This run uses the ASAP7 PDK with modified .lib files. The gates' delay, capacitance and power values were changed, so the results differ from those of the original ASAP7. The other PDK files (.lef, .gds, wire RC) are unchanged.

**src/rtl/ddr_test_pkg.sv**
```systemverilog
// Shared definitions for the DDR traffic tester and read-data checker:
// bus widths, controller command codes, the default data pattern and the checker FSM encoding.
package ddr_test_pkg;

  localparam int DATA_W   = 128;
  localparam int ADDR_W   = 27;
  localparam int DATA_NUM = 64;

  localparam logic [2:0] WR_CMD = 3'b000;
  localparam logic [2:0] RD_CMD = 3'b001;

  localparam logic [DATA_W-1:0] INIT_DATA = 128'h0123_4567_890A_BCDE_FEDC_BA98_7654_3218;

  // Beat index reported for data that arrives while no burst is armed.
  localparam logic [5:0] ORPHAN_BEAT = 6'h3F;

  typedef enum logic [1:0] {
    ST_IDLE   = 2'd0,
    ST_ARMED  = 2'd1,
    ST_REPORT = 2'd2
  } chk_state_e;

  function automatic logic [15:0] sat_inc16(input logic [15:0] v);
    return (v == 16'hFFFF) ? v : v + 16'd1;
  endfunction

endpackage

```
**src/rtl/ddr_pattern_gen.sv**
```systemverilog
// Incrementing data pattern source: load a seed, then step by one per consumed beat.
// The value wraps modulo 2^W; shared between the write-side tester and the read checker.
module ddr_pattern_gen #(
  parameter int W = ddr_test_pkg::DATA_W
) (
  input  logic         clk,
  input  logic         rst,
  input  logic         load_i,
  input  logic [W-1:0] seed_i,
  input  logic         inc_i,
  output logic [W-1:0] value_o
);

  logic [W-1:0] value_q;

  always_ff @(posedge clk or posedge rst) begin
    if (rst) begin
      value_q <= '0;
    end else if (load_i) begin
      value_q <= seed_i;
    end else if (inc_i) begin
      value_q <= value_q + W'(1);
    end
  end

  assign value_o = value_q;

endmodule

```
**config.mk**
```make
export PLATFORM = asap7
export DESIGN_NAME = ddr_pattern_gen
export DESIGN_NICKNAME = d
export VERILOG_FILES = /design/src/rtl/ddr_test_pkg.sv /design/src/rtl/ddr_pattern_gen.sv
export SDC_FILE = /design/constraint.sdc
export NUM_CORES = 1
export LEC_CHECK = 0
export BUFFER_PORTS_ARGS = -buffer_cell BUFx2_ASAP7_75t_R
export CAP_MARGIN = 5
export CORE_ASPECT_RATIO = 1.1
export CORE_MARGIN = 0.75
export CORE_UTILIZATION = 50
export CORNER = TC
export CTS_BUF_LIST = BUFx4_ASAP7_75t_R
export CTS_CLUSTER_DIAMETER = 25
export DETAILED_ROUTE_END_ITERATION = 7
export GPL_TIMING_DRIVEN = 1
export MAX_ROUTING_LAYER = M5
export PLACE_DENSITY = 0.79
export SLEW_MARGIN = 30
export SYNTH_ARGS = -nofsm -noshare
export SYNTH_HDL_FRONTEND = slang
export SYNTH_SLANG_ARGS = --single-unit
export TC_NLDM_LIB_FILES = /design/modified/asap7sc7p5t_AO_RVT_TT_nldm_211120.lib /design/modified/asap7sc7p5t_INVBUF_RVT_TT_nldm_220122.lib /design/modified/asap7sc7p5t_OA_RVT_TT_nldm_211120.lib /design/modified/asap7sc7p5t_SIMPLE_RVT_TT_nldm_211120.lib /design/modified/asap7sc7p5t_SEQ_RVT_TT_nldm_220123.lib
```
**constraint.sdc**
```tcl
# times in ps, capacitances in fF
create_clock -name clk -period 1200 [get_ports clk]
set_input_delay 120 -clock clk [delete_from_list [all_inputs] [get_ports clk]]
set_output_delay 120 -clock clk [all_outputs]
set_load 2 [all_outputs]
```
**asap7_excerpts/config.mk**
```make
# From asap7/config.mk (excerpt)
# The design's config.mk overrides what is set with ?=.
export DONT_USE_CELLS          = *x1p*_ASAP7* *xp*_ASAP7*
export DONT_USE_CELLS          += SDF* ICG*
export IO_PLACER_H             ?= M4
export IO_PLACER_V             ?= M5
export MIN_ROUTING_LAYER       ?= M2
export MIN_CLK_ROUTING_LAYER   ?= M4
export MAX_ROUTING_LAYER       ?= M7
```
**asap7_excerpts/tech.lef**
```lef
# From asap7/lef/asap7_tech_1x_201209.lef (excerpt)
LAYER M2
  TYPE ROUTING ;
  DIRECTION HORIZONTAL ;
  WIDTH 0.018 ;
  PITCH 0.045 0.036 ;
END M2
LAYER M3
  TYPE ROUTING ;
  DIRECTION VERTICAL ;
  PITCH 0.036 ;
  WIDTH 0.018 ;
END M3
LAYER M4
  TYPE ROUTING ;
  DIRECTION HORIZONTAL ;
  PITCH 0.048 ;
  WIDTH 0.024 ;
END M4
LAYER M5
  TYPE ROUTING ;
  DIRECTION VERTICAL ;
  PITCH 0.048 ;
  WIDTH 0.024 ;
END M5
LAYER M6
  TYPE ROUTING ;
  DIRECTION HORIZONTAL ;
  PITCH 0.064 ;
  WIDTH 0.032 ;
END M6
LAYER M7
  TYPE ROUTING ;
  DIRECTION VERTICAL ;
  PITCH 0.064 ;
  WIDTH 0.032 ;
  TYPE ROUTING ;
  DIRECTION VERTICAL ;
END M7
# From asap7/lef/asap7sc7p5t_28_R_1x_220121a.lef (excerpt)
SITE asap7sc7p5t
  CLASS CORE ;
  SIZE 0.054 BY 0.270 ;
END asap7sc7p5t
```
**asap7_excerpts/setRC.tcl**
```tcl
# From asap7/setRC.tcl (excerpt)
# Resistance in kohm and capacitance in fF, per um of wire. Final timing uses extracted values instead.
set_layer_rc -layer M2 -resistance 4.62311E-02 -capacitance 1.84542E-01
set_layer_rc -layer M3 -resistance 3.63251E-02 -capacitance 1.53955E-01
set_layer_rc -layer M4 -resistance 2.03083E-02 -capacitance 1.89434E-01
set_layer_rc -layer M5 -resistance 1.93005E-02 -capacitance 1.71593E-01
set_layer_rc -layer M6 -resistance 1.18619E-02 -capacitance 1.76146E-01
set_layer_rc -layer M7 -resistance 1.25311E-02 -capacitance 1.47030E-01
set_wire_rc -signal -resistance 3.23151E-02 -capacitance 1.73323E-01
set_wire_rc -clock -resistance 5.13971E-02 -capacitance 1.44549E-01
```
**asap7_excerpts/modified/cells.lib**
```liberty
/* modified .lib: these are not the original PDK's values */
/* Excerpt of the modified library that the flow read. It holds, for a selection of cell families,
   the type with the most instances after synthesis of run 1. Some cells of the worst setup path
   after synthesis of run 1 are included. Delay tables are given for some arcs of that path, cut to
   the rows and columns near its slews and loads. Of an arc's conditions, only those that set its
   delay on the path are kept. The other tables are samples, cut to their first index points. All
   files have the units and conditions of the first. Everything else is left out. */
/* /design/modified/asap7sc7p5t_AO_RVT_TT_nldm_211120.lib (modified) */
library (asap7sc7p5t_AO_RVT_TT_nldm_211120) {
  delay_model : table_lookup;
  capacitive_load_unit (1,ff);
  leakage_power_unit : "1pW";
  time_unit : "1ps";
  voltage_unit : "1V";
  input_threshold_pct_fall : 50;
  input_threshold_pct_rise : 50;
  nom_voltage : 0.7;
  output_threshold_pct_fall : 50;
  output_threshold_pct_rise : 50;
  slew_lower_threshold_pct_fall : 10;
  slew_lower_threshold_pct_rise : 10;
  slew_upper_threshold_pct_fall : 90;
  slew_upper_threshold_pct_rise : 90;
  lu_table_template (delay_template_7x7_x1) {
    variable_1 : input_net_transition;
    variable_2 : total_output_net_capacitance;
  }
  power_lut_template (power_template_7x7_x1) {
    variable_1 : input_transition_time;
    variable_2 : total_output_net_capacitance;
  }
  cell (AO21x1_ASAP7_75t_R) {
    area : 0.08748;
    leakage_power () {
      value : 103.133;
    }
    pin (Y) {
      direction : output;
      function : "(A1 * A2) + (B)";
      max_capacitance : 46.08;
      timing () {
        related_pin : "A1";
        timing_sense : positive_unate;
        timing_type : combinational;
        cell_rise (delay_template_7x7_x1) {
          index_1 ("5, 10, 20");
          index_2 ("0.72, 1.44");
          values ( \
            "15.3139, 18.3197", \
            "16.3315, 19.3358", \
            "18.2006, 21.2081" \
          );
        }
      }
      internal_power () {
        related_pin : "B";
        when : "(!A1 * !A2)";
        rise_power (power_template_7x7_x1) {
          index_1 ("5, 10, 20");
          index_2 ("0.72, 1.44");
          values ( \
            "0.124319, 0.129305", \
            "0.119202, 0.123907", \
            "0.114188, 0.118153" \
          );
        }
      }
    }
    pin (A1) {
      direction : input;
      capacitance : 0.561585;
      rise_capacitance : 0.561585;
      fall_capacitance : 0.552954;
    }
    pin (A2) {
      direction : input;
      capacitance : 0.57572;
      rise_capacitance : 0.57572;
      fall_capacitance : 0.575306;
    }
    pin (B) {
      direction : input;
      capacitance : 0.576444;
      rise_capacitance : 0.570155;
      fall_capacitance : 0.576444;
    }
  }
}
/* /design/modified/asap7sc7p5t_INVBUF_RVT_TT_nldm_220122.lib (modified) */
library (asap7sc7p5t_INVBUF_RVT_TT_nldm_211120) {
  lu_table_template (delay_template_7x7_x1) {
    variable_1 : input_net_transition;
    variable_2 : total_output_net_capacitance;
  }
  cell (BUFx2_ASAP7_75t_R) {
    area : 0.0729;
    leakage_power () {
      value : 70.9415;
    }
    pin (Y) {
      direction : output;
      function : "A";
      max_capacitance : 92.16;
    }
    pin (A) {
      direction : input;
      capacitance : 0.544965;
      rise_capacitance : 0.544965;
      fall_capacitance : 0.544915;
    }
  }
  cell (BUFx3_ASAP7_75t_R) {
    area : 0.08748;
    pin (Y) {
      direction : output;
      function : "A";
      max_capacitance : 92.16;
      timing () {
        related_pin : "A";
        timing_sense : positive_unate;
        timing_type : combinational;
        cell_fall (delay_template_7x7_x1) {
          index_1 ("10, 20, 40");
          index_2 ("5.76, 11.52, 23.04");
          values ( \
            "23.1074, 29.4464, 41.5089", \
            "26.5742, 32.7523, 44.8037", \
            "32.697, 39.0595, 50.9973" \
          );
        }
      }
    }
    pin (A) {
      direction : input;
      capacitance : 0.642182;
      rise_capacitance : 0.642182;
      fall_capacitance : 0.642157;
    }
  }
  cell (INVx1_ASAP7_75t_R) {
    area : 0.04374;
    leakage_power () {
      value : 26.091;
    }
    pin (Y) {
      direction : output;
      function : "!A";
      max_capacitance : 46.08;
      timing () {
        related_pin : "A";
        timing_sense : negative_unate;
        timing_type : combinational;
        cell_rise (delay_template_7x7_x1) {
          index_1 ("5, 10, 20");
          index_2 ("0.72, 1.44, 2.88");
          values ( \
            "7.94322, 11.3174, 17.9118", \
            "10.0043, 13.3583, 19.9098", \
            "13.3322, 17.5589, 24.3393" \
          );
        }
      }
    }
    pin (A) {
      direction : input;
      capacitance : 0.737714;
      rise_capacitance : 0.737714;
      fall_capacitance : 0.73738;
    }
  }
}
/* /design/modified/asap7sc7p5t_OA_RVT_TT_nldm_211120.lib (modified) */
library (asap7sc7p5t_OA_RVT_TT_nldm_211120) {
  lu_table_template (delay_template_7x7_x1) {
    variable_1 : input_net_transition;
    variable_2 : total_output_net_capacitance;
  }
  cell (OAI21x1_ASAP7_75t_R) {
    area : 0.11664;
    leakage_power () {
      value : 78.4476;
    }
    pin (Y) {
      direction : output;
      function : "(!A1 * !A2) + (!B)";
      max_capacitance : 46.08;
      timing () {
        related_pin : "A2";
        timing_sense : negative_unate;
        timing_type : combinational;
        cell_rise (delay_template_7x7_x1) {
          index_1 ("10, 20, 40");
          index_2 ("0.72, 1.44, 2.88");
          values ( \
            "11.6909, 14.5349, 20.1832", \
            "14.1583, 17.2087, 22.8561", \
            "17.7709, 21.4119, 27.9083" \
          );
        }
      }
    }
    pin (A1) {
      direction : input;
      capacitance : 1.59073;
      rise_capacitance : 1.59073;
      fall_capacitance : 1.56878;
    }
    pin (A2) {
      direction : input;
      capacitance : 1.36207;
      rise_capacitance : 1.36207;
      fall_capacitance : 1.36196;
    }
    pin (B) {
      direction : input;
      capacitance : 1.78849;
      rise_capacitance : 1.78543;
      fall_capacitance : 1.78849;
    }
  }
}
/* /design/modified/asap7sc7p5t_SIMPLE_RVT_TT_nldm_211120.lib (modified) */
library (asap7sc7p5t_SIMPLE_RVT_TT_nldm_211120) {
  lu_table_template (delay_template_7x7_x1) {
    variable_1 : input_net_transition;
    variable_2 : total_output_net_capacitance;
  }
  power_lut_template (power_template_7x7_x1) {
    variable_1 : input_transition_time;
    variable_2 : total_output_net_capacitance;
  }
  cell (AND2x2_ASAP7_75t_R) {
    area : 0.08748;
    leakage_power () {
      value : 118.331;
    }
    pin (Y) {
      direction : output;
      function : "(A * B)";
      max_capacitance : 92.16;
      timing () {
        related_pin : "A";
        timing_sense : positive_unate;
        timing_type : combinational;
        cell_rise (delay_template_7x7_x1) {
          index_1 ("5, 10, 20");
          index_2 ("1.44, 2.88, 5.76");
          values ( \
            "20.9951, 24.8666, 31.5929", \
            "22.3038, 26.1636, 32.9159", \
            "24.7981, 28.6513, 35.3863" \
          );
        }
      }
    }
    pin (A) {
      direction : input;
      capacitance : 0.657323;
      rise_capacitance : 0.657323;
      fall_capacitance : 0.63934;
    }
    pin (B) {
      direction : input;
      capacitance : 0.715798;
      rise_capacitance : 0.715394;
      fall_capacitance : 0.715798;
    }
  }
  cell (NAND2x1_ASAP7_75t_R) {
    area : 0.08748;
    leakage_power () {
      value : 56.566;
    }
    pin (Y) {
      direction : output;
      function : "(!A) + (!B)";
      max_capacitance : 46.08;
      timing () {
        related_pin : "A";
        timing_sense : negative_unate;
        timing_type : combinational;
        cell_rise (delay_template_7x7_x1) {
          index_1 ("5, 10");
          index_2 ("0.72, 1.44");
          values ( \
            "9.02808, 11.6069", \
            "10.5205, 13.184" \
          );
        }
      }
    }
    pin (A) {
      direction : input;
      capacitance : 1.36645;
      rise_capacitance : 1.36645;
      fall_capacitance : 1.31648;
    }
    pin (B) {
      direction : input;
      capacitance : 1.36666;
      rise_capacitance : 1.3646;
      fall_capacitance : 1.36666;
    }
  }
  cell (NOR2x1_ASAP7_75t_R) {
    area : 0.08748;
    leakage_power () {
      value : 53.3408;
    }
    pin (Y) {
      direction : output;
      function : "(!A * !B)";
      max_capacitance : 46.08;
      timing () {
        related_pin : "A";
        timing_sense : negative_unate;
        timing_type : combinational;
        cell_rise (delay_template_7x7_x1) {
          index_1 ("5, 10");
          index_2 ("0.72, 1.44, 2.88");
          values ( \
            "10.3507, 13.4797, 19.6439", \
            "12.0276, 15.1813, 21.3775" \
          );
        }
      }
    }
    pin (A) {
      direction : input;
      capacitance : 1.41192;
      rise_capacitance : 1.35888;
      fall_capacitance : 1.41192;
    }
    pin (B) {
      direction : input;
      capacitance : 1.43422;
      rise_capacitance : 1.43422;
      fall_capacitance : 1.43074;
    }
  }
  cell (OR4x1_ASAP7_75t_R) {
    area : 0.10206;
    leakage_power () {
      value : 42.6369;
    }
    pin (Y) {
      direction : output;
      function : "(A) + (B) + (C) + (D)";
      max_capacitance : 46.08;
      timing () {
        related_pin : "B";
        timing_sense : positive_unate;
        timing_type : combinational;
        cell_fall (delay_template_7x7_x1) {
          index_1 ("40, 80, 160");
          index_2 ("1.44, 2.88, 5.76, 11.52");
          values ( \
            "56.8643, 65.0252, 78.5958, 102.783", \
            "66.0039, 74.4022, 88.353, 112.792", \
            "80.0525, 88.7875, 102.908, 127.675" \
          );
        }
      }
      timing () {
        related_pin : "C";
        timing_sense : positive_unate;
        timing_type : combinational;
        cell_fall (delay_template_7x7_x1) {
          index_1 ("10, 20, 40");
          index_2 ("1.44, 2.88");
          values ( \
            "50.5441, 58.6705", \
            "53.0494, 61.1538", \
            "57.779, 65.8702" \
          );
        }
      }
    }
    pin (A) {
      direction : input;
      capacitance : 0.840607;
      rise_capacitance : 0.840607;
      fall_capacitance : 0.835422;
    }
    pin (B) {
      direction : input;
      capacitance : 0.778116;
      rise_capacitance : 0.762914;
      fall_capacitance : 0.778116;
    }
    pin (C) {
      direction : input;
      capacitance : 0.772366;
      rise_capacitance : 0.757211;
      fall_capacitance : 0.772366;
    }
    pin (D) {
      direction : input;
      capacitance : 0.799797;
      rise_capacitance : 0.782257;
      fall_capacitance : 0.799797;
    }
  }
  cell (TIEHIx1_ASAP7_75t_R) {
    area : 0.04374;
    leakage_power () {
      value : 0.701466;
    }
    pin (H) {
      direction : output;
      function : "1";
    }
  }
  cell (XNOR2x1_ASAP7_75t_R) {
    area : 0.17496;
    pin (Y) {
      direction : output;
      function : "(A * B) + (!A * !B)";
      max_capacitance : 46.08;
      timing () {
        related_pin : "B";
        timing_sense : positive_unate;
        timing_type : combinational;
        when : "A";
        cell_fall (delay_template_7x7_x1) {
          index_1 ("20, 40, 80");
          index_2 ("0.72, 1.44");
          values ( \
            "24.9656, 27.6327", \
            "31.3454, 34.0616", \
            "40.1625, 42.973" \
          );
        }
      }
    }
    pin (A) {
      direction : input;
      capacitance : 1.47397;
      rise_capacitance : 1.44177;
      fall_capacitance : 1.47397;
    }
    pin (B) {
      direction : input;
      capacitance : 1.47086;
      rise_capacitance : 1.46028;
      fall_capacitance : 1.47086;
    }
  }
  cell (XNOR2x2_ASAP7_75t_R) {
    area : 0.16038;
    leakage_power () {
      value : 101.711;
    }
    pin (Y) {
      direction : output;
      function : "(A * B) + (!A * !B)";
      max_capacitance : 92.16;
      internal_power () {
        related_pin : "B";
        when : "!A";
        rise_power (power_template_7x7_x1) {
          index_1 ("5, 10");
          index_2 ("1.44, 2.88");
          values ( \
            "0.357474, 0.363196", \
            "0.354584, 0.360069" \
          );
        }
      }
    }
    pin (A) {
      direction : input;
      capacitance : 0.943475;
      rise_capacitance : 0.939341;
      fall_capacitance : 0.943475;
    }
    pin (B) {
      direction : input;
      capacitance : 0.912138;
      rise_capacitance : 0.912138;
      fall_capacitance : 0.810697;
    }
  }
}
/* /design/modified/asap7sc7p5t_SEQ_RVT_TT_nldm_220123.lib (modified) */
library (asap7sc7p5t_SEQ_RVT_TT_nldm_220123) {
  lu_table_template (delay_template_7x7) {
    variable_1 : input_net_transition;
    variable_2 : total_output_net_capacitance;
  }
  power_lut_template (passive_power_template_7x1) {
    variable_1 : input_transition_time;
  }
  cell (DFFASRHQNx1_ASAP7_75t_R) {
    area : 0.37908;
    leakage_power () {
      value : 239.501;
    }
    pin (QN) {
      direction : output;
      function : "IQN";
      max_capacitance : 46.08;
      timing () {
        related_pin : "CLK";
        timing_sense : non_unate;
        timing_type : rising_edge;
        cell_fall (delay_template_7x7) {
          index_1 ("5, 10");
          index_2 ("2.88, 5.76, 11.52");
          values ( \
            "63.1831, 75.8066, 96.1244", \
            "64.8087, 77.432, 97.7544" \
          );
        }
      }
    }
    pin (CLK) {
      direction : input;
      capacitance : 0.462899;
      rise_capacitance : 0.462899;
      fall_capacitance : 0.461096;
      internal_power () {
        when : "(!D * !RESETN * !SETN * !QN)";
        rise_power (passive_power_template_7x1) {
          index_1 ("5, 10, 20");
          values ( \
            "0.221622, 0.21921, 0.215159" \
          );
        }
      }
    }
    pin (D) {
      direction : input;
      capacitance : 0.561679;
      rise_capacitance : 0.561679;
      fall_capacitance : 0.558755;
    }
    pin (RESETN) {
      direction : input;
      capacitance : 0.73979;
      rise_capacitance : 0.73979;
      fall_capacitance : 0.737324;
    }
    pin (SETN) {
      direction : input;
      capacitance : 1.07945;
      rise_capacitance : 1.07724;
      fall_capacitance : 1.07945;
    }
    ff (IQN,IQNN) {
      clear : "!SETN";
      clocked_on : "CLK";
      next_state : "!D";
      preset : "!RESETN";
    }
  }
}
```
The following results are with the modified .lib, not the original.
**Word-level counts from Yosys, hierarchy flattened**

Index checks and enable logic that the tools add are counted.

- Register bits: 128
- Input port bits: 132
- Output and inout bits: 128
- Logic and storage cells: 5

- Add/subtract/negate cells: 1
- Mux-type cells: 2
- Reduce and logical (&&, ||, !) cells: 1

Operators with widths:

| kind | number |
|---|---|
| two-way mux 128 bit | 2 |
| adder 128 x 1 -> 128 bit, second input constant | 1 |
| nonzero test 2 bit | 1 |

**Longest topological paths before layout**

Gate-level depths: netlist of run 1.

- Depth after elaboration: 3
- Depth in mapped cells: 10
- Gate-level depth less buffers: 6

**Worst setup path after synthesis of run 1**

Ideal clock, no wire load.

- Kind: reg-to-reg
- From: register value_q[43], in the netlist value_o[43]
- To: register value_q[77], in the netlist value_o[77]
- Library setup time: 26.5 ps
- Data arrival time: 428.8 ps
- Required time: 1,173.5 ps
- Setup slack: 744.6 ps
- Cell stages (with the launch flop): 9
- Path buffers: 2
- Period minus slack after synthesis: 455.4 ps
- Path through: DFFASRHQNx1 -> OR4x1 -> OR5x1 -> OR3x1 -> BUFx3 -> BUFx3 -> OR4x1 -> XNOR2x1 -> OAI21x1

- Cells in the longest elaborated chain, start to end: 3

RTL lines:

| what | RTL line | RTL |
|---|---|---|
| start: declaration | ddr_pattern_gen.sv:14 | `logic [W-1:0] value_q;` |
| start signal: assignment | ddr_pattern_gen.sv:20 | `value_q <= seed_i;` |
| start signal: assignment | ddr_pattern_gen.sv:22 | `value_q <= value_q + W'(1);` |
| adder 128 x 1 -> 128 bit | ddr_pattern_gen.sv:22 |  |
| two-way mux 128 bit | ddr_pattern_gen.sv:21 | `end else if (inc_i) begin` |
| two-way mux 128 bit | ddr_pattern_gen.sv:19 | `end else if (load_i) begin` |

Every way passes these cells. The select of a mux whose other input is x is not followed.
A chain may end at the register's enable or synchronous reset.

**Worst setup path after layout of run 1**

- From: register value_q[34], in the netlist value_o[34]
- To: register value_q[111], in the netlist value_o[111]

Same word-level chain as after synthesis.

**Cells and area after synthesis of run 1, for the excerpt's cell types**

Instances and area:

| cell | number | total area (µm²) |
|---|---|---|
| INVx1 | 133 | 5.817 |
| DFFASRHQNx1 | 128 | 48.522 |
| AO21x1 | 119 | 10.410 |
| AND2x2 | 96 | 8.398 |
| XNOR2x2 | 68 | 10.906 |
| OR4x1 | 65 | 6.634 |
| BUFx2 | 54 | 3.937 |
| XNOR2x1 | 24 | 4.199 |
| NOR2x1 | 21 | 1.837 |
| OAI21x1 | 19 | 2.216 |
| NAND2x1 | 17 | 1.487 |
| BUFx3 | 7 | 0.612 |
| TIEHIx1 | 1 | 0.044 |
| other types (19) | 211 | 23.066 |
| all cells | 963 | 128.085 |

**Cell delays on the worst setup path before layout of run 1**

Ideal clock, no wire load.

- Kind: reg-to-reg
- Launch clock arrival: 0.0 ps

Arcs:

| cell | pins | edges | slew at the input (ps) | output load (fF) | cell delay (ps) |
|---|---|---|---|---|---|
| DFFASRHQNx1 | CLK->QN | rise->fall | 0.0 | 4.74 | 69.7 |
| OR4x1 | B->Y | fall->fall | 47.0 | 3.76 | 70.8 |
| OR5x1 | C->Y | fall->fall | 42.6 | 4.14 | 83.0 |
| OR3x1 | B->Y | fall->fall | 48.8 | 1.19 | 48.4 |
| BUFx3 | A->Y | fall->fall | 19.6 | 6.36 | 27.1 |
| BUFx3 | A->Y | fall->fall | 17.9 | 7.87 | 28.1 |
| OR4x1 | C->Y | fall->fall | 21.0 | 2.19 | 57.5 |
| XNOR2x1 | B->Y | fall->fall | 30.2 | 1.36 | 30.6 |
| OAI21x1 | A2->Y | fall->rise | 20.8 | 0.56 | 13.6 |

- Data arrival time: 428.8 ps
- Required time: 1,173.5 ps
- Setup slack: 744.6 ps

The following results are with the modified .lib, not the original.
==> impl_metrics.json, run 1 <==
{
  "synthFlopType": "DFFASRHQNx1",
  "synth_comb_area_leader": "simple AND/OR/NAND/NOR gates",
  "dieArea_um2": 306.5,
  "p_switching_uw": 111.2,
  "synth_common_cells": "INVx1 (133), DFFASRHQNx1 (128), AO21x1 (119)",
  "yosys.area_share.simple_pct": 28.78,
  "ios": 260,
  "routabilityCongestion": 0.6308,
  "largest_reg_flops": 128,
  "pwr-share-comb_pct": 31.2,
  "synth_top_area_cell": "DFFASRHQNx1",
  "grt_start_max_net_pins": 77,
  "synthAdderAreaFrac_pct": 0,
  "synth_seq_cells": 128,
  "clk_latency_ps": 72,
  "min_path_type": "input pin to asynchronous set/reset pin",
  "ir_drop_v": 0.0008548,
  "ctsHoldBuffers": 0,
  "cts-resized-gates": 0,
  "die_x_um": 16.76,
  "grt_usage_pct": 15.96,
  "max_freq_mhz": 1716,
  "yosys_warnings": 1,
  "dpl_cell_area_um2": 153.0,
  "fin_worst_skew_ps": 5.197,
  "nFillCells": 1397,
  "grt_overflow": 0,
  "yosysSeqAreaShare_pct": 37.88,
  "routedWlPerCell_um": 2.153,
  "clock-root-buffer": "BUFx4",
  "swShare_pct": 38.91,
  "max_slew.worst_pin.slew_ps": 220.9,
  "synth_xor_area_share_pct": 11.79,
  "dieHeight_um": 18.29,
  "hold_viol_final": 0,
  "grt_first_pass_wirelength_um": 4866,
  "synth_compound_area_share_pct": 13.19,
  "grt_pass1_vias": 9632,
  "seqPwrFrac_pct": 38.7,
  "initialDrtViolationCount": 228,
  "cts_tree": "done",
  "ant_nets": 0,
  "setup_viol": 0,
  "period_needed_ps": 582.8,
  "design_area_um2": 155.7,
  "syn_to_final_growth_pct": 21.55,
  "crit_fanout": 47,
  "drt_first_pass_iters": 4,
  "slew-limit-headroom_pct": 30.98,
  "final_layout_size_suffix_gt1_share_pct": 38.40,
  "hpwl_um": 2388,
  "syn_area_um2": 128.1,
  "async_flop_share_pct": 100.0,
  "vias": 10350,
  "diodes": 0,
  "vias_per_cell": 7.137,
  "maxSlewViolCount": 0,
  "critPathCaptureType": "flip-flop",
  "max_stage_delay_ps": 95,
  "cts_made_buffers": 17,
  "start_util_pct": 51.07,
  "h-tree-depth": 4,
  "reg2regPathDepth": 9,
  "tns_ps": 0,
  "status": "finished clean",
  "cts.clk_slew.worst_paths_ps": 22,
  "cp.arrival_ps": 631,
  "clock_sinks": 128,
  "port_buffers": 259,
  "clockBufferDepth": 2,
  "seq_area_um2": 48.52,
  "p_int_uw": 174.5,
  "multi_input_area_um2": 68.86,
  "synth.distinct_cells": 32,
  "crit_chain": "OR3x1, OR4x1, BUFx4f, BUFx6f, OR3x1, BUFx3, OR5x1, XNOR2x2, OAI21x1",
  "rsz0062_at_grt": "false",
  "critPathKind": "flip-flop to flip-flop",
  "synth.avg_cell_area_um2": 0.1330,
  "rows": 61,
  "routed_wl_um": 3122,
  "drv_cap": 0,
  "fin_crit_sh_pct": 48.56,
  "nets": 1449,
  "cp-start-kind": "flip-flop",
  "cts_setup_buffers": 0,
  "core-area_um2": 250.8,
  "syn_inst": 963,
  "drc": 0,
  "fin_util_pct": 62.07,
  "cpMostUsedCell": "OR3x1",
  "total_leakage_power_uw": 0.06532,
  "power_density_nw_per_um2": 1836,
  "synth_top_area_share_pct": 37.88,
  "slowest_stage": "OR4x1",
  "power.share.clock_pct": 30.1,
  "yosysMostFrequentCell": "INVx1",
  "worstPathRequired_ps": 1249,
  "synthTopCellsByArea": "DFFASRHQNx1 (38%), XNOR2x2 (8.5%), AO21x1 (8.1%), AND2x2 (6.6%), OR4x1 (5.2%)"
}
-- worst max-delay path: cells and delay by family (launching register included) --
family | cells | cell delay [ps]
simple gates | 4 | 292
buf+inv | 3 | 114
flops | 1 | 80
xor+xnor | 1 | 34
compound gates | 1 | 12
-- layout make-up --
type | instances | share of cell area (%)
Sequential cell | 128 | 31.17
Tap cell | 122 | 2.285
Tie cell | 128 | 3.596
Clock inverter | 12 | 0.5151
Inverter | 133 | 3.793
Clock buffer | 18 | 1.180
Timing Repair Buffer | 271 | 13.23
Multi-Input combinational cell | 638 | 44.23
-- cell families (layout without fill, tap and decap cells) --
logic type             after synthesis  in the layout
AO/OA/AOI/OAI                      168            168
other                                1            128
AND/OR/NAND/NOR                    378            378
XOR/XNOR                            92             92
flip-flops                         128            128
buffers and inverters              196            434
-- stage by stage --
stage / total power, µW / hold WS, ps / cells / setup slack (ps)
detailed placement: 201.9 / 77.04 / 1420 / 600.4
global route: 295.5 / 54.17 / 1450 / 605.7
finish: 285.8 / 57.65 / 1450 / 617.2
floorplan: 171.9 / 72.87 / 1090 / 678.8
global placement: 200.2 / 76.01 / 1414 / 602.5
CTS: 286.2 / 56.90 / 1450 / 628.1
-- power by group through the flow --
stage / registers [µW] / logic (µW) / clock network [µW]
after global placement: 113 / 87.7 / 0
final: 111 / 89.2 / 85.9
after floorplan: 109 / 63.1 / 0
after CTS: 111 / 89.5 / 86.2
after global routing: 112 / 93.5 / 90.3
after detailed placement: 113 / 89.2 / 0
-- per-layer routing --
| metal | track usage, % | routed length [µm] | vias to the layer above |
|---|---|---|---|
| M3 | 24.49 | 1532 | 814 |
| M4 | 4.181 | 358 | 158 |
| M7 | - | 0 | - |
| M2 | 27.64 | 1092 | 5535 |
| M5 | 3.910 | 139 | 0 |
| M6 | - | 0 | 0 |
| M1 | - | - | 3842 |
-- cells in the final DEF, fill, tap and decap left out, types with 2 or more instances in the layout --
cell,synthesis,routed
BUFx2,54,258
INVx1,133,132
DFFASRHQNx1,128,128
TIEHIx1,1,128
AO21x1,119,119
AND2x2,96,96
XNOR2x2,68,68
OR4x1,65,65
OR3x1,57,57
OR5x1,42,42
XNOR2x1,24,24
OR2x2,21,21
NOR2x1,21,21
OAI21x1,19,19
BUFx4,0,19
AND3x1,18,18
NAND2x1,17,17
AND4x1,17,17
NOR3x1,13,13
OA21x2,11,11
AND5x1,7,7
AO22x1,6,6
INVx3,0,6
BUFx3,7,6
AO31x2,5,5
OA211x2,4,4
INVx2,0,4
INVx4,0,3
NAND3x1,2,2
BUFx6f,2,2
BUFx4f,0,2
BUFx16f,0,2
-- worst paths after layout --
kind,startpoint,end,slack [ps]
min in group clk,seed_i[4],value_o[4]$_DFFE_PP0P_,64
setup reg to reg,value_o[34]$_DFFE_PP0P_,value_o[111]$_DFFE_PP0P_,617
hold / removal,rst,value_o[68]$_DFFE_PP0P_,58
hold reg to reg,value_o[61]$_DFFE_PP0P_,value_o[61]$_DFFE_PP0P_,78
max in group asynchronous,rst,value_o[16]$_DFFE_PP0P_,1027
setup / recovery,value_o[34]$_DFFE_PP0P_,value_o[111]$_DFFE_PP0P_,617
(Power assumes the default switching activity.)
==> run 2, diff against run 1 <==
- clock period: 1200 -> 540 ps (I/O delays scaled with it)
The following results are with the modified .lib, not the original.
==> run 2 against run 1 <==
- total power up 130%
- non-clock buffer count increased by 45
- first-iteration DRC count rose by 6.1%
- critical path type unchanged
- final area is 2.4% higher
- wire length rose by 1.4%
- highest routed layer unchanged
- combinational power rose by 130%
- final cell count grew 3.2%
- sequential cell count is the same
- die area did not move
- fmax grew 15%
- register-to-register slack got worse by 580 ps
- global-route usage up 0.24 points
==> impl_metrics.json, run 2 (same netlist as run 1, synthesis figures left out) <==
{
  "pwr-share-comb_pct": 31.8,
  "max_slew.worst_pin.slew_ps": 145.0,
  "cts-resized-gates": 0,
  "clk_latency_ps": 73,
  "min_path_cells": 3,
  "slew-limit-headroom_pct": 54.69,
  "m4WireLength_um": 372,
  "m2_length_um": 1070,
  "crit_fanout": 9,
  "start_util_pct": 51.07,
  "cts_made_buffers": 17,
  "worstHoldStart": "seed_i[59]",
  "max_freq_mhz": 1972,
  "routabilityCongestion": 0.6166,
  "grt_usage_pct": 16.21,
  "largest_reg_flops": 128,
  "crit_buf_inv": 0,
  "worstPathRequired_ps": 596,
  "swShare_pct": 39.38,
  "grt_overflow": 0,
  "dieHeight_um": 18.29,
  "nFillCells": 1379,
  "drt_first_pass_iters": 4,
  "fin_crit_sh_pct": 93.90,
  "cp.arrival_ps": 563,
  "core-area_um2": 250.8,
  "clockBufferDepth": 2,
  "total_power_uw": 646.5,
  "clock-root-buffer": "BUFx4",
  "clock_sinks": 128,
  "initialDrtViolationCount": 242,
  "syn_to_final_growth_pct": 24.51,
  "layout_common_cells": "BUFx2 (296), INVx1 (134), DFFASRHQNx1 (128), TIEHIx1 (128), AO21x1 (119)",
  "rsz0062_at_grt": "false",
  "cp-start-kind": "flip-flop",
  "p_switching_uw": 254.6,
  "total_leakage_power_uw": 0.06738,
  "reg2regPathDepth": 6,
  "vias": 10530,
  "diodes": 0,
  "period_needed_ps": 507.0,
  "critPathTopFamily": "simple AND/OR/NAND/NOR gates",
  "port_buffers": 259,
  "whs_endpoint": "value_o[59]$_DFFE_PP0P_",
  "critPathCaptureType": "flip-flop",
  "critPathKind": "flip-flop to flip-flop",
  "setup_viol": 0,
  "fin_worst_skew_ps": 5.554,
  "rows": 61,
  "rrSetupSlack_ps": 33,
  "maxSlewViolCount": 0,
  "pre_cts_slack_ps": 41.25,
  "seq_area_um2": 48.52,
  "max_stage_delay_ps": 108,
  "cpMostUsedCell": "OR5x1",
  "wl_m3_um": 1577,
  "final_layout_size_suffix_gt1_share_pct": 40.36,
  "vias_per_cell": 7.032,
  "h-tree-depth": 4,
  "dieArea_um2": 306.5,
  "seqPwrFrac_pct": 38.0,
  "final_common_cell": "BUFx2",
  "ant_nets": 0,
  "hpwl_um": 2396,
  "grt_first_pass_wirelength_um": 4912,
  "cts.clk_slew.worst_paths_ps": 23,
  "status": "finished clean",
  "multi_input_area_um2": 68.86,
  "drc": 0,
  "min_path_type": "input pin to flip-flop",
  "setup_slack_ps": 32.96,
  "drv_cap": 0,
  "tns_ps": 0,
  "power.share.clock_pct": 30.1,
  "slowest_stage": "OR5x1",
  "p_int_uw": 391.9,
  "grt_pass1_vias": 9856,
  "grt_start_max_net_pins": 78,
  "ir_drop_v": 0.001851,
  "routedWlPerCell_um": 2.115,
  "ios": 260,
  "nets": 1494,
  "power_density_nw_per_um2": 4054,
  "r2r-start": "value_o[26]$_DFFE_PP0P_",
  "cts_tree": "done",
  "routed_wl_um": 3166,
  "hold_viol_final": 0,
  "crit_chain": "OR5x1, OR3x1, OR5x1, OR5x1, XNOR2x2, AO21x1",
  "r2r_end": "value_o[40]$_DFFE_PP0P_",
  "die_x_um": 16.76
}
==> run 2: cell types whose count changed in the layout (fill, tap and decap cells not counted), sizes merged <==
cell  change
INV       +3
BUF      +44
==> run 2: power by group through the flow <==
stage | clock, µW | combinational, µW | sequential (µW)
2_1_floorplan | 0 | 140 | 242
3_3_place_gp | 0 | 196 | 250
3_5_place_dp | 0 | 200 | 250
4_1_cts | 196 | 206 | 245
5_1_grt | 206 | 215 | 248
6_report | 195 | 206 | 246
==> run 2: worst max-delay path by stage <==
stage                                       start                 endpoint  slack, ps  cells after the start
after CTS                 value_o[26]$_DFFE_PP0P_  value_o[40]$_DFFE_PP0P_         36                      6
after global routing      value_o[26]$_DFFE_PP0P_  value_o[41]$_DFFE_PP0P_         25                      6
after floorplan           value_o[43]$_DFFE_PP0P_  value_o[77]$_DFFE_PP0P_         85                      8
after global placement    value_o[26]$_DFFE_PP0P_  value_o[40]$_DFFE_PP0P_         45                      6
final                     value_o[26]$_DFFE_PP0P_  value_o[40]$_DFFE_PP0P_         33                      6
after detailed placement  value_o[26]$_DFFE_PP0P_  value_o[40]$_DFFE_PP0P_         41                      6
==> run 2: stage by stage <==
step	util, %	std cells	area [µm²]	hold slack, ps
after floorplan	-	1090	133.6	59.79
after global placement	61.00	1424	153.0	75.69
after detailed placement	61.38	1427	154.0	63.09
after CTS	63.53	1495	159.3	0.7083
after global routing	63.59	1497	159.5	2.237
final	63.59	1497	159.5	6.050
==> run 2: what timing repair did <==
action / 4_1_cts / 5_1_grt
hold buffers: 36 / 2
endpoints found under the hold margin: 37 / 2
setup endpoints to repair: 0 / 0
setup buffers: 0 / 0
==> run 2: metal layers <==
| layer | global-route usage, % | vias to the layer above | share of wire, % |
|---|---|---|---|
| M1 | - | 3929 | - |
| M2 | 27.74 | 5634 | 34 |
| M3 | 25.23 | 801 | 50 |
| M4 | 4.142 | 163 | 12 |
| M5 | 3.923 | 0 | 4.6 |
| M6 | - | 0 | 0 |
| M7 | - | - | 0 |
==> run 2: worst reg2reg max path: cells and delay by family (launching register included) <==
| kind | cells | stage delay, ps |
|---|---|---|
| AO/OA/AOI/OAI | 1 | 17 |
| flip-flops | 1 | 84 |
| AND/OR/NAND/NOR | 4 | 355 |
| XOR/XNOR | 1 | 35 |
==> run 2: final cells by class <==
type                    instances  area share, %
tie cells                     128          3.511
clock buffers                  17          1.088
repair buffers                316          15.22
well taps                     122          2.231
flip-flops and latches        128          30.43
inverters                     133          3.703
multi-input cells             638          43.18
clock inverters                15         0.6400
==> run 3, diff against run 2 <==
- CORE_UTILIZATION: 50 -> 56
- PLACE_DENSITY: 0.79 -> 0.86
The following results are with the modified .lib, not the original.
==> run 3 against run 2 <==
- sequential power about the same
- sequential cell count unchanged
- fmax increased by 0.21%
- via count increased by 1.3%
- combinational power about the same
- setup slack improved by 1.1 ps
==> impl_metrics.json, run 3 (same netlist as run 1, synthesis figures left out) <==
{
  "grt_usage_pct": 17.97,
  "tns_ps": 0,
  "hold_viol_final": 0,
  "use_m3_pct": 28.61,
  "slowest_stage": "OR5x1",
  "seq_area_um2": 48.52,
  "hpwl_um": 2331,
  "grt_overflow": 0,
  "total_power_uw": 655.3,
  "drv_cap": 0,
  "routabilityCongestion": 0.6474,
  "power_density_nw_per_um2": 4139,
  "setup_viol": 0,
  "clock_sinks": 128,
  "rows": 58,
  "clk_latency_ps": 73,
  "critPathCaptureType": "flip-flop",
  "cts-resized-gates": 0,
  "syn_to_final_growth_pct": 23.62,
  "diodes": 0,
  "cts_made_buffers": 17,
  "grt_first_pass_wirelength_um": 4866,
  "worstPathRequired_ps": 597,
  "fin_crit_sh_pct": 93.70,
  "pre_cts_slack_ps": 41.74,
  "setup_slack_ps": 34.02,
  "grt_start_max_net_pins": 100,
  "total_leakage_power_uw": 0.06670,
  "max_freq_mhz": 1976,
  "crit_fanout": 9,
  "nFillCells": 1157,
  "rsz0062_at_grt": "false",
  "cts_tree": "done",
  "cp.arrival_ps": 563,
  "die_x_um": 15.92,
  "nets": 1488,
  "cpMostUsedCell": "OR5x1",
  "max_stage_delay_ps": 109,
  "critPathKind": "flip-flop to flip-flop",
  "clock-root-buffer": "BUFx4",
  "port_buffers": 259,
  "h-tree-depth": 4,
  "cts.clk_slew.worst_paths_ps": 25,
  "rrSetupSlack_ps": 34,
  "max_slew.worst_pin.slew_ps": 249.7,
  "largest_reg_flops": 128,
  "routedWlPerCell_um": 2.123,
  "status": "finished clean",
  "final_common_cell": "BUFx2",
  "clockBufferDepth": 2,
  "grt_pass1_vias": 10020,
  "min_path_type": "input pin to asynchronous set/reset pin",
  "core-area_um2": 224.9,
  "grtUsagem4_pct": 4.175,
  "multi_input_area_um2": 68.86,
  "slew-limit-headroom_pct": 21.98,
  "cts_setup_buffers": 0,
  "layout_common_cells": "BUFx2 (293), INVx1 (131), DFFASRHQNx1 (128), TIEHIx1 (128), AO21x1 (119)",
  "vias": 10660,
  "routed_wl_um": 3151,
  "final_layout_size_suffix_gt1_share_pct": 40.28,
  "ant_nets": 0,
  "dieArea_um2": 276.4,
  "m2_usage_pct": 30.24,
  "fin_worst_skew_ps": 7.505,
  "drc": 0,
  "ir_drop_v": 0.001506,
  "dieHeight_um": 17.36,
  "vias_per_cell": 7.186,
  "ios": 260,
  "maxSlewViolCount": 0,
  "drt_first_pass_iters": 4,
  "crit_chain": "OR5x1, OR3x1, OR5x1, OR5x1, XNOR2x2, AO21x1",
  "initialDrtViolationCount": 266,
  "start_util_pct": 56.94,
  "ctsHoldBuffers": 31,
  "busiest_layer": "M2",
  "cp-start-kind": "flip-flop",
  "period_needed_ps": 506.0
}
run 3: changes by cell type in the layout (fill, tap and decap cells not counted), sizes merged:
cell / before / now
INV: 148 / 147
BUF: 333 / 327
run 3: power by group:
| part | internal [µW] | switching, µW | leakage, µW |
|---|---|---|---|
| logic | 103 | 101 | 0.0464 |
| clock network | 82.3 | 123 | 0.00175 |
| registers | 206 | 39.3 | 0.0185 |
run 3: area by class of cell:
cell class	instances	area share, %
multi-input cells	638	43.49
clock inverters	14	0.7459
repair buffers	310	14.62
tie cells	128	3.536
flip-flops and latches	128	30.64
clock buffers	17	1.096
inverters	133	3.729
well taps	116	2.136
run 3: worst paths after layout:
path	startpoint	endpoint	depth (start not counted)
setup / recovery	value_o[25]$_DFFE_PP0P_	value_o[40]$_DFFE_PP0P_	6
hold / removal	rst	value_o[68]$_DFFE_PP0P_	2
setup reg to reg	value_o[25]$_DFFE_PP0P_	value_o[40]$_DFFE_PP0P_	6
hold reg to reg	value_o[61]$_DFFE_PP0P_	value_o[61]$_DFFE_PP0P_	2
max in group asynchronous	rst	value_o[121]$_DFFE_PP0P_	3
min in group clk	seed_i[59]	value_o[59]$_DFFE_PP0P_	3
run 3: layer usage:
metal | share of wire [%] | wire length (µm)
M4 | 14 | 428
M5 | 4.6 | 146
M7 | 0 | 0
M2 | 31 | 988
M6 | 0 | 0
M3 | 50 | 1587
run 3: per-stage QoR:
step                hold WS [ps]  std cells  cell area, µm²  utilization, %
global route           0.0005135       1484           158.3           70.39
CTS                       0.1010       1480           158.0           70.26
detailed placement         75.75       1418           152.9           67.96
global placement           75.69       1418           152.9           67.96
floorplan                  59.79       1090           133.6               -
finish                     4.541       1484           158.3           70.39
run 3: critical path: cells and delay by family (launching register included):
family | cells | cell delay [ps]
and+or+nand+nor | 4 | 348
DFF | 1 | 86
xor gates and xnor gates | 1 | 35
AOI/OAI and AO/OA | 1 | 16
